$ cat src/rtl/extra_sum_pkg.sv
// Shared types for the grouped-sample summing stage (extra_sum_accum).
package extra_sum_pkg;

  typedef enum logic [1:0] {
    IDLE  = 2'd0,
    ACCUM = 2'd1,
    EMIT  = 2'd2
  } accum_state_e;

  // Beat counter is sized for the largest legal group so any BEATS override fits.
  localparam int BEATS_MAX = 255;
  localparam int CNT_W     = $clog2(BEATS_MAX + 1);

endpackage

$ cat src/rtl/extra_sum_add.sv
// Combinational WIDTH-bit adder returning sum and carry-out.
// With SATURATE_EN defined the sum clamps to all-ones on carry; otherwise it wraps.
module extra_sum_add #(
  parameter int WIDTH = 8
) (
  input  logic [WIDTH-1:0] a,
  input  logic [WIDTH-1:0] b,
  output logic [WIDTH-1:0] sum,
  output logic             carry
);

  logic [WIDTH:0] full;

  assign full  = {1'b0, a} + {1'b0, b};
  assign carry = full[WIDTH];

`ifdef SATURATE_EN
  assign sum = carry ? {WIDTH{1'b1}} : full[WIDTH-1:0];
`else
  assign sum = full[WIDTH-1:0];
`endif

endmodule

$ cat src/rtl/extra_sum_accum.sv
// Sums valid/ready sample groups of up to BEATS beats and emits a one-cycle sum_valid pulse.
// Optional macro SATURATE_EN makes the accumulator saturate instead of wrapping.
module extra_sum_accum
  import extra_sum_pkg::*;
#(
  parameter int WIDTH = 8,
  parameter int BEATS = 4
) (
  input  logic             clk,
  input  logic             rst_n,
  input  logic             clr,
  input  logic             in_valid,
  output logic             in_ready,
  input  logic [WIDTH-1:0] in_data,
  input  logic             in_last,
  output logic             sum_valid,
  output logic [WIDTH-1:0] sum_out,
  output logic             sum_ovf
);

  accum_state_e     state, state_nxt;
  logic [WIDTH-1:0] acc, acc_nxt;
  logic [CNT_W-1:0] cnt, cnt_nxt;
  logic             ovf, ovf_nxt;

  logic [WIDTH-1:0] add_a;
  logic [WIDTH-1:0] add_sum;
  logic             add_carry;
  logic             take;

  assign in_ready = (state != EMIT);
  assign take     = in_valid && in_ready && !clr;

  // Starting a group adds onto zero, so IDLE and ACCUM share one adder path.
  assign add_a = (state == IDLE) ? '0 : acc;

  extra_sum_add #(
    .WIDTH (WIDTH)
  ) u_add (
    .a     (add_a),
    .b     (in_data),
    .sum   (add_sum),
    .carry (add_carry)
  );

  always_comb begin
    state_nxt = state;
    acc_nxt   = acc;
    cnt_nxt   = cnt;
    ovf_nxt   = ovf;
    unique case (state)
      IDLE, ACCUM: begin
        if (clr) begin
          state_nxt = IDLE;
          acc_nxt   = '0;
          cnt_nxt   = '0;
          ovf_nxt   = 1'b0;
        end else if (take) begin
          acc_nxt = add_sum;
          cnt_nxt = (state == IDLE) ? CNT_W'(1) : cnt + CNT_W'(1);
          ovf_nxt = (state == IDLE) ? 1'b0 : (ovf | add_carry);
          if (in_last || (cnt_nxt == CNT_W'(BEATS)))
            state_nxt = EMIT;
          else
            state_nxt = ACCUM;
        end
      end
      EMIT: begin
        state_nxt = IDLE;
        acc_nxt   = '0;
        cnt_nxt   = '0;
        ovf_nxt   = 1'b0;
      end
      default: begin
        state_nxt = IDLE;
        acc_nxt   = '0;
        cnt_nxt   = '0;
        ovf_nxt   = 1'b0;
      end
    endcase
  end

  always_ff @(posedge clk or negedge rst_n) begin
    if (!rst_n) begin
      state <= IDLE;
      acc   <= '0;
      cnt   <= '0;
      ovf   <= 1'b0;
    end else begin
      state <= state_nxt;
      acc   <= acc_nxt;
      cnt   <= cnt_nxt;
      ovf   <= ovf_nxt;
    end
  end

  // Output register: sum_out/sum_ovf hold between pulses.
  always_ff @(posedge clk or negedge rst_n) begin
    if (!rst_n) begin
      sum_valid <= 1'b0;
      sum_out   <= '0;
      sum_ovf   <= 1'b0;
    end else begin
      sum_valid <= (state == EMIT);
      if (state == EMIT) begin
        sum_out <= acc;
        sum_ovf <= ovf;
      end
    end
  end

  a_pulse_single: assert property (@(posedge clk) disable iff (!rst_n)
    sum_valid |=> !sum_valid);
  a_emit_one_cycle: assert property (@(posedge clk) disable iff (!rst_n)
    (state == EMIT) |=> (state == IDLE));

endmodule
$ cat config.mk
export PLATFORM = asap7
export DESIGN_NAME = extra_sum_accum
export DESIGN_NICKNAME = d
export VERILOG_FILES = /design/src/rtl/extra_sum_pkg.sv /design/src/rtl/extra_sum_add.sv /design/src/rtl/extra_sum_accum.sv
export SDC_FILE = /design/constraint.sdc
export NUM_CORES = 1
export LEC_CHECK = 0
export BUFFER_PORTS_ARGS = -buffer_cell BUFx2_ASAP7_75t_R
export CELL_PAD_IN_SITES_DETAIL_PLACEMENT = 1
export CELL_PAD_IN_SITES_GLOBAL_PLACEMENT = 1
export CORE_ASPECT_RATIO = 0.6
export CORE_MARGIN = 1
export CORE_UTILIZATION = 47
export CORNER = TC
export CTS_CLUSTER_DIAMETER = 8
export DETAILED_ROUTE_END_ITERATION = 10
export HOLD_SLACK_MARGIN = 8.0
export PLACE_DENSITY_LB_ADDON = 0.1
export SYNTH_ARGS = -nofsm -noshare
export SYNTH_HDL_FRONTEND = slang
export SYNTH_HIERARCHICAL = 1
export SYNTH_MINIMUM_KEEP_SIZE = 0
export SYNTH_SLANG_ARGS = --single-unit
$ cat constraint.sdc
# times in ps, capacitances in fF
create_clock -name clk -period 500 [get_ports clk]
set_input_delay 75 -clock clk [delete_from_list [all_inputs] [get_ports clk]]
set_output_delay 75 -clock clk [all_outputs]
set_load 2 [all_outputs]
==> flow_metrics.env, run 1 <==
export IMPL_clock_sinks=29
export IMPL_slowest_delay_ps=83
export IMPL_yosysWarnings=33
export IMPL_clkTransAtPathRegs_ps=27
export IMPL_synthCells=191
export IMPL_slew_headroom_pct=56.8
export IMPL_syn_avg_cell_area_sq_um=0.140
export IMPL_crit_top_cell="AND2x2"
export IMPL_drt_wl_total_microns=536
export IMPL_grt_max_degree=30
export IMPL_drtIter0Drc=45
export IMPL_root_buffer="BUFx2"
export IMPL_htree_levels=2
export IMPL_setup_viol=0
export IMPL_nNetsFinal=258
export IMPL_vias_per_cell=6.70
export IMPL_initial_utilization_pct=48.7
export IMPL_cts_resized=0
export IMPL_cpLargestDelayFamily="simple AND/OR/NAND/NOR gates"
export IMPL_criticalPathCategory="reg2reg"
export IMPL_min_period_over_period_pct=74.3
export IMPL_grt_pass1_vias=1782
export IMPL_grt_util_all_layers_pct=7.54
export IMPL_finalCoreUtilization_pct=57.0
export IMPL_die_y_microns=7.85
export IMPL_clockBufferDepth=2
export IMPL_tns_ps=0
export IMPL_final_setup_worst_slack_ps=129
export IMPL_synth_top_cells_by_area="DFFASRHQNx1 (41%), XOR2x2 (5.4%), AO22x1 (4.9%)"
export IMPL_cts_buffers=5
export IMPL_num_antenna_cells=0
export IMPL_wl_per_cell_microns=1.87
export IMPL_place_area_sq_um=30.5
export IMPL_num_rows=21
export IMPL_via_count=1922
export IMPL_grt_overflow_total=0
export IMPL_post_synth_top_area_fraction_pct=41.0
export IMPL_num_io_pins=24
export IMPL_core_sq_um=55.1
export IMPL_dp_hpwl_microns=429
export IMPL_die_area_sq_um=92.2
export IMPL_cp_start_kind="flip-flop"
export IMPL_dr_pass1_iters=3
export IMPL_powerDensity_nw_per_um2=5010
export IMPL_critPathSlowestCell="DFFASRHQNx1"
export IMPL_status="finished, final reports clean"
export IMPL_yosysMostFrequentCell="INVx1"
export IMPL_cts_setup_buffers=0
export IMPL_arrival_ps=404
export IMPL_seq_area_frac_synth_pct=41.0
export IMPL_ir_drop_uv=2270
export IMPL_yosysTopAreaCell="DFFASRHQNx1"
export IMPL_clkLatencyLatePin_ps=50
export IMPL_async_reset_ff_share_pct=100
export IMPL_yosysUniqueCellTypes=34
export IMPL_p_total_w=0.000157
export IMPL_gp_congestion=0.534
export IMPL_required_ps=533
export IMPL_die_w_microns=11.8
export IMPL_crit_buf_inv=2
export IMPL_tightest_slew_ps=138
export IMPL_final_area_sq_um=31.4
export IMPL_hold_class="in2async"
export IMPL_drv_slew=0
export IMPL_cts_tree="built"
export IMPL_fmax_ghz=2.69
export IMPL_ys_flop_type="DFFASRHQNx1"
export IMPL_hold_buffers=0
export IMPL_synthTopCellsByCount="INVx1 (30), DFFASRHQNx1 (29), OR3x1 (13)"
export IMPL_fin_skew_ps=4.49
export IMPL_period_needed_ps=371
export IMPL_rsz0062_at_grt="false"
export IMPL_power_leakage_nw=21.3
export IMPL_cap_violations=0
export IMPL_ant_nets=0
export IMPL_ys_ff_latch=29
export IMPL_synthesis_area_sq_um=26.8
export IMPL_area_delta_synth_final_pct=17.1
export IMPL_path_cells="AND2x2 > NOR2x1 > AND2x2 > FAx1 > INVx1 > AO221x1 > AND2x2 > AO221x1 > INVx1 > OAI21x1 > AND2x2"
export IMPL_io_buffers=23
export IMPL_end_kind="flip-flop"
export IMPL_hold_viol_final=0
export IMPL_worstPathMaxFanout=8
export IMPL_drc=0
export IMPL_grt_pass1_wl_microns=864
export IMPL_place_ws_ps=135
export IMPL_drive_above_1_share_pct=33.9
[stage by stage]
| stage | hold slack (ps) | std cells |
|---|---|---|
| 2_1_floorplan | 53.8 | 219 |
| 3_3_place_gp | 58.9 | 279 |
| 3_5_place_dp | 58.9 | 279 |
| 4_1_cts | 42.3 | 287 |
| 5_1_grt | 40.6 | 287 |
| 6_report | 39.4 | 287 |
[sequential cells by signal (all words and copies together), names as in the netlist]
register,flops
acc,8
sum_out,8
ovf,1
sum_ovf,1
cnt,8
state,2
sum_valid,1
[cell usage in the layout, fill, tap and decap left out, drive strengths merged, types with 7 or more instances in the layout]
cell type	instances
AND2	10
AND3	7
AO21	8
AO22	10
BUF	32
DFFASRHQN	29
INV	31
NOR2	11
OA21	11
OAI21	7
OR3	13
TIEHI	29
XOR2	10
[metal layers]
metal,track usage [%],wire length [microns]
M2,19.6,245
M3,13.5,229
M4,2.58,49
M5,1.48,12
M6,0,0
M7,0,0
[report_power, final]
part | switching [W] | internal, W | leakage, nW
sequential | 0.00000358 | 0.0000561 | 4.57
clock | 0.0000229 | 0.0000317 | 1.13
combinational | 0.0000231 | 0.0000197 | 15.6
[area by class of cell]
| type | count | area, sq um |
|---|---|---|
| inverters | 31 | 1.37 |
| fillers | 396 | 23.7 |
| multi-input cells | 124 | 13.9 |
| repair buffers | 24 | 1.76 |
| well taps | 42 | 1.22 |
| clock buffers | 8 | 0.919 |
| tie cells | 29 | 1.27 |
| flip-flops and latches | 29 | 11.0 |
[path summary, 6_finish.rpt]
kind / start / to / slack [ps] / cells after the start
max: state[0] / ovf / 129 / 11
min: rst_n / sum_out[0] / 39 / 1
max reg2reg: state[0] / ovf / 129 / 11
min reg2reg: sum_ovf / sum_ovf / 57 / 1
max in group asynchronous: rst_n / cnt[1] / 426 / 1
min in group clk: in_last / state[1] / 49 / 2
[cell families after synthesis]
group	synth area share, %
and+or+nand+nor	18.3
AOI/OAI and AO/OA	23.9
buffers and inverters	7.18
DFF	41.0
xor gates and xnor gates	7.23
adders and majority gates	2.23
other	0.163
(Power assumes the default switching activity.)
==> inputs of run 2 (changes only) <==
ABC_AREA = 1   (was default)
CORE_UTILIZATION = 42   (was 47)
clock period = 331 ps   (was 500 ps; I/O delays follow)
==> run 2 against run 1 <==
- die area rose by 16%
- clock-buffer cell count fell by 1
- via count fell by 1.2%
- flip-flop and latch count did not move
- sequential share of layout area fell by 2.5 points
- fmax rose by 19%
- critical path type unchanged
- highest routed layer unchanged
==> flow_metrics.env, run 2 <==
export IMPL_final_setup_worst_slack_ps=18.7
export IMPL_dp_hpwl_microns=400
export IMPL_cts_resized=0
export IMPL_yosysWarnings=33
export IMPL_seq_area_frac_synth_pct=38.3
export IMPL_grt_util_all_layers_pct=6.35
export IMPL_ant_nets=0
export IMPL_synthTopCellsByCount="INVx1 (45), DFFASRHQNx1 (29), NAND2x1 (20), NOR2x1 (20)"
export IMPL_drtIter0Drc=32
export IMPL_drc=0
export IMPL_initial_utilization_pct=43.5
export IMPL_cts_setup_buffers=0
export IMPL_setup_viol=0
export IMPL_fin_skew_ps=2.96
export IMPL_p_total_w=0.000211
export IMPL_yosysUniqueCellTypes=25
export IMPL_nNetsFinal=292
export IMPL_die_y_microns=8.41
export IMPL_clockBufferDepth=2
export IMPL_clock_sinks=29
export IMPL_synthesis_area_sq_um=28.7
export IMPL_core_sq_um=66.1
export IMPL_arrival_ps=349
export IMPL_cts_buffers=5
export IMPL_criticalPathCategory="reg2reg"
export IMPL_grt_overflow_total=0
export IMPL_powerDensity_nw_per_um2=6250
export IMPL_tns_ps=0
export IMPL_grt_pass1_vias=1801
export IMPL_via_count=1898
export IMPL_wl_per_cell_microns=1.57
export IMPL_end_kind="flip-flop"
export IMPL_io_buffers=23
export IMPL_synth_top_cells_by_area="DFFASRHQNx1 (38%), INVx1 (6.9%), NAND2x1 (6.1%)"
export IMPL_grt_pass1_wl_microns=852
export IMPL_grt_max_degree=30
export IMPL_gp_congestion=0.513
export IMPL_status="finished, final reports clean"
export IMPL_final_cell_mix="INVx1 (45), DFFASRHQNx1 (29), TIEHIx1 (29), BUFx2 (24)"
export IMPL_final_area_sq_um=33.8
export IMPL_ys_flop_type="DFFASRHQNx1"
export IMPL_drv_slew=0
export IMPL_yosysMostFrequentCell="INVx1"
export IMPL_period_needed_ps=312
export IMPL_layout_commonest_cell="INVx1"
export IMPL_synthCells=221
export IMPL_fmax_ghz=3.20
export IMPL_required_ps=368
export IMPL_clkLatencyLatePin_ps=54
export IMPL_slew_headroom_pct=57.9
export IMPL_rsz0062_at_grt="false"
export IMPL_num_rows=23
export IMPL_die_w_microns=12.7
export IMPL_power_leakage_nw=23.6
export IMPL_syn_avg_cell_area_sq_um=0.130
export IMPL_place_ws_ps=18.2
export IMPL_root_buffer="BUFx4"
export IMPL_hold_viol_final=0
export IMPL_num_io_pins=24
export IMPL_drt_wl_total_microns=509
export IMPL_post_synth_top_area_fraction_pct=38.3
export IMPL_tightest_slew_ps=135
export IMPL_place_area_sq_um=33.0
export IMPL_clkTransAtPathRegs_ps=19
export IMPL_ys_ff_latch=29
export IMPL_cp_start_kind="flip-flop"
export IMPL_yosysTopAreaCell="DFFASRHQNx1"
export IMPL_num_antenna_cells=0
export IMPL_htree_levels=2
export IMPL_area_delta_synth_final_pct=17.8
export IMPL_hold_buffers=0
export IMPL_vias_per_cell=5.84
export IMPL_cap_violations=0
export IMPL_cts_tree="built"
export IMPL_dr_pass1_iters=3
export IMPL_async_reset_ff_share_pct=100
export IMPL_hold_class="in2async"
export IMPL_ir_drop_uv=2990
export IMPL_min_period_over_period_pct=94.3
export IMPL_worstPathMaxFanout=6
export IMPL_r2r_setup_slack_ps=19
export IMPL_top_regs="acc (8), cnt (8), sum_out (8)"
export IMPL_drive_above_1_share_pct=26.5
export IMPL_die_area_sq_um=107
[run 2: changes by cell type after synthesis, sizes merged, moves of 9 or more]
cell,change
NOR2,+14
INV,+17
OR3,-12
NAND2,+21
AOI21,+9
OA21,-9
[run 2: cell type report]
class,count,area (sq um)
clock buffer,7,0.758
clock inverter,1,0.0729
fill,493,32.2
inverter,48,2.14
multi-input combinational,138,15.2
sequential,29,11.0
tap,46,1.34
tie,29,1.27
timing repair buffer,27,2.08
[run 2: final timing paths]
check	from	end	depth (start not counted)
worst max register to register	state[1]	acc[6]	11
worst min register to register	cnt[3]	cnt[3]	1
min in group clk	in_last	state[0]	4
worst min-delay path	rst_n	cnt[7]	1
worst max-delay path	state[1]	acc[6]	11
max in group asynchronous	rst_n	sum_valid	1
[run 2: routing by layer]
| layer | wire [microns] | GRT usage (%) | share of wire [%] | vias up |
|---|---|---|---|---|
| M7 | 0 | 0 | 0 | - |
| M3 | 206 | 10.4 | 40 | 66 |
| M5 | 14 | 1.64 | 2.8 | 0 |
| M6 | 0 | 0 | 0 | 0 |
| M4 | 34 | 2.36 | 6.7 | 18 |
| M2 | 254 | 16.8 | 50 | 1052 |
| M1 | - | - | - | 762 |
[run 2: worst max-delay path: stages (launching register included)]
cell,delay (ps)
DFFASRHQNx1,69
NAND2x2,20
AND2x2,27
NAND2x1,17
INVx1,14
FAx1,22
INVx1,19
NAND2x1,22
NOR2x1,15
OAI21x1,21
XOR2x1,23
AO22x1,24
[run 2: report_power, final]
part	leakage (nW)	total, W	internal, W	switching, W
logic	18.3	0.0000551	0.0000231	0.0000319
registers	4.30	0.0000781	0.0000736	0.00000450
clock network	0.981	0.0000781	0.0000414	0.0000366
total	23.6	0.000211	0.000138	0.0000731
[run 2: per-stage QoR]
stage | hold WS [ps] | cells | util, %
finish | 12.4 | 325 | 51.2
global route | 15.8 | 325 | 51.2
CTS | 15.8 | 325 | 51.2
detailed placement | 68.3 | 317 | 49.9
global placement | 67.5 | 317 | 49.9
floorplan | 28.5 | 249 | -
[run 2: cells by family after synthesis]
| group | synth area share, % |
|---|---|
| adder cells (fa/ha/maj) | 0.711 |
| AO/OA/AOI/OAI | 20.2 |
| flip-flops | 38.3 |
| other | 0.152 |
| buffers and inverters | 8.78 |
| AND/OR/NAND/NOR | 24.5 |
| XOR/XNOR | 7.41 |
==> inputs of run 3 (changes only) <==
BUFFER_PORTS_ARGS = default   (was -buffer_cell BUFx2_ASAP7_75t_R)
CORE_UTILIZATION = 45   (was 42)
DONT_BUFFER_PORTS = 1   (was default)
RECOVER_POWER = 50   (was default)
==> run 3 against run 2 <==
- worst setup slack got worse by 3.0 ps
- via count decreased by 3.8%
- flip-flop and latch count unchanged
- clock-buffer cell count unchanged
- critical endpoint unchanged
- highest routed layer unchanged
==> flow_metrics.env, run 3 (synthesized netlist as in run 2, its figures left out) <==
export IMPL_status="finished, final reports clean"
export IMPL_clkLatencyLatePin_ps=49
export IMPL_gp_congestion=0.537
export IMPL_cpLargestDelayFamily="simple AND/OR/NAND/NOR gates"
export IMPL_num_antenna_cells=0
export IMPL_dp_hpwl_microns=407
export IMPL_wirelength_m2_microns=242
export IMPL_die_area_sq_um=101
export IMPL_tns_ps=0
export IMPL_die_w_microns=12.3
export IMPL_grt_util_all_layers_pct=6.51
export IMPL_die_y_microns=8.19
export IMPL_drt_wl_total_microns=508
export IMPL_ir_drop_uv=2320
export IMPL_clockBufferDepth=2
export IMPL_rsz0062_at_grt="false"
export IMPL_ff2ff_path_depth=11
export IMPL_final_cell_mix="INVx1 (45), DFFASRHQNx1 (29), TIEHIx1 (29), NOR2x1 (20), NAND2x1 (20)"
export IMPL_cp_start_kind="flip-flop"
export IMPL_routed_wl_m3_microns=204
export IMPL_num_rows=22
export IMPL_path_cells="NAND2x2 > AND2x2 > NAND2x1 > INVx1 > FAx1 > INVx1 > NAND2x1 > NOR2x1 > OAI21x1 > XOR2x1 > AO22x1"
export IMPL_num_io_pins=24
export IMPL_min_period_over_period_pct=95.2
export IMPL_cts_tree="built"
export IMPL_grt_pass1_wl_microns=827
export IMPL_top_regs="acc (8), cnt (8), sum_out (8)"
export IMPL_cap_violations=0
export IMPL_place_area_sq_um=31.2
export IMPL_tightest_slew_ps=125
export IMPL_r2r_setup_slack_ps=16
export IMPL_nNetsFinal=272
export IMPL_grt_max_degree=30
export IMPL_area_delta_synth_final_pct=11.6
export IMPL_wl_per_cell_microns=1.68
export IMPL_setup_viol=0
export IMPL_crit_buf_inv=2
export IMPL_critPathSlowestCell="DFFASRHQNx1"
export IMPL_timing_hold_ws_ps=16.5
export IMPL_end_kind="flip-flop"
export IMPL_initial_utilization_pct=47.1
export IMPL_seq_area_sq_um=11.0
export IMPL_vias_per_cell=6.04
export IMPL_fillers=441
export IMPL_drc=0
export IMPL_worstPathMaxFanout=6
export IMPL_worst_path_stages=11
export IMPL_grt_pass1_vias=1709
export IMPL_hold_class="in2async"
export IMPL_hold_viol_final=0
export IMPL_ant_nets=0
export IMPL_required_ps=363
export IMPL_clkTransAtPathRegs_ps=26
export IMPL_fmax_ghz=3.17
export IMPL_slowest_delay_ps=71
export IMPL_dr_pass1_iters=2
export IMPL_cts_resized=0
export IMPL_multiInputGateArea_sq_um=15.2
export IMPL_grt_overflow_total=0
export IMPL_core_sq_um=60.9
export IMPL_arrival_ps=347
export IMPL_powerDensity_nw_per_um2=5840
export IMPL_power_leakage_nw=21.4
export IMPL_drv_slew=0
export IMPL_layout_commonest_cell="INVx1"
export IMPL_final_area_sq_um=32.0
export IMPL_period_needed_ps=315
export IMPL_slew_headroom_pct=61.0
export IMPL_drtIter0Drc=27
export IMPL_drive_above_1_share_pct=20.5
export IMPL_r2r_start="state[0]"
export IMPL_p_total_w=0.000187
export IMPL_clock_sinks=29
export IMPL_fin_skew_ps=3.45
export IMPL_root_buffer="BUFx2"
export IMPL_crit_start="state[0]"
export IMPL_wl_m4_microns=49
export IMPL_criticalPathCategory="reg2reg"
export IMPL_cts_buffers=5
export IMPL_io_buffers=0
export IMPL_htree_levels=2
export IMPL_via_count=1825
## run 3: cell types whose count changed in the layout (fill, tap and decap cells not counted), sizes merged
cell and delta:
BUF -20, INV -1
## run 3: per-stage QoR
step                setup slack [ps]  utilization, %  instances
detailed placement              15.4            51.2        292
floorplan                       15.6               -        249
CTS                             12.8            52.4        301
global placement                22.0            51.2        292
finish                          15.7            52.6        302
global route                    2.63            52.6        302
## run 3: timing repair
action / 4_1_cts / 5_1_grt
hold endpoints to repair: 30 / 0
hold buffers: 2 / 0
setup buffers: 0 / 1
setup endpoints to repair: 0 / 1
## run 3: path summary, 6_finish.rpt
| kind | endpoint |
|---|---|
| hold / removal | cnt[5] |
| setup / recovery | acc[6] |
| hold reg to reg | cnt[3] |
| setup reg to reg | acc[6] |
| min in group clk | state[0] |
| max in group asynchronous | cnt[3] |
## run 3: final cells by class
type	count	share of cell area, %
clock buffers	7	1.91
inverters	48	6.69
multi-input cells	138	47.3
flip-flops and latches	29	34.3
well taps	44	4.00
tie cells	29	3.96
repair buffers	7	1.82
## run 3: report_power, final
group          total [W]  internal (W)  switching [W]
Clock          0.0000616     0.0000284      0.0000333
Sequential     0.0000781     0.0000733     0.00000472
Combinational  0.0000474     0.0000185      0.0000289
Total           0.000187      0.000120      0.0000669
## run 3: layer usage
layer	vias up	track usage [%]	share of wire (%)
M7	-	0	0
M5	0	1.34	2.2
M6	0	0	0
M2	1013	17.1	48
M3	73	10.7	40
M4	18	3.13	9.6
M1	721	-	-
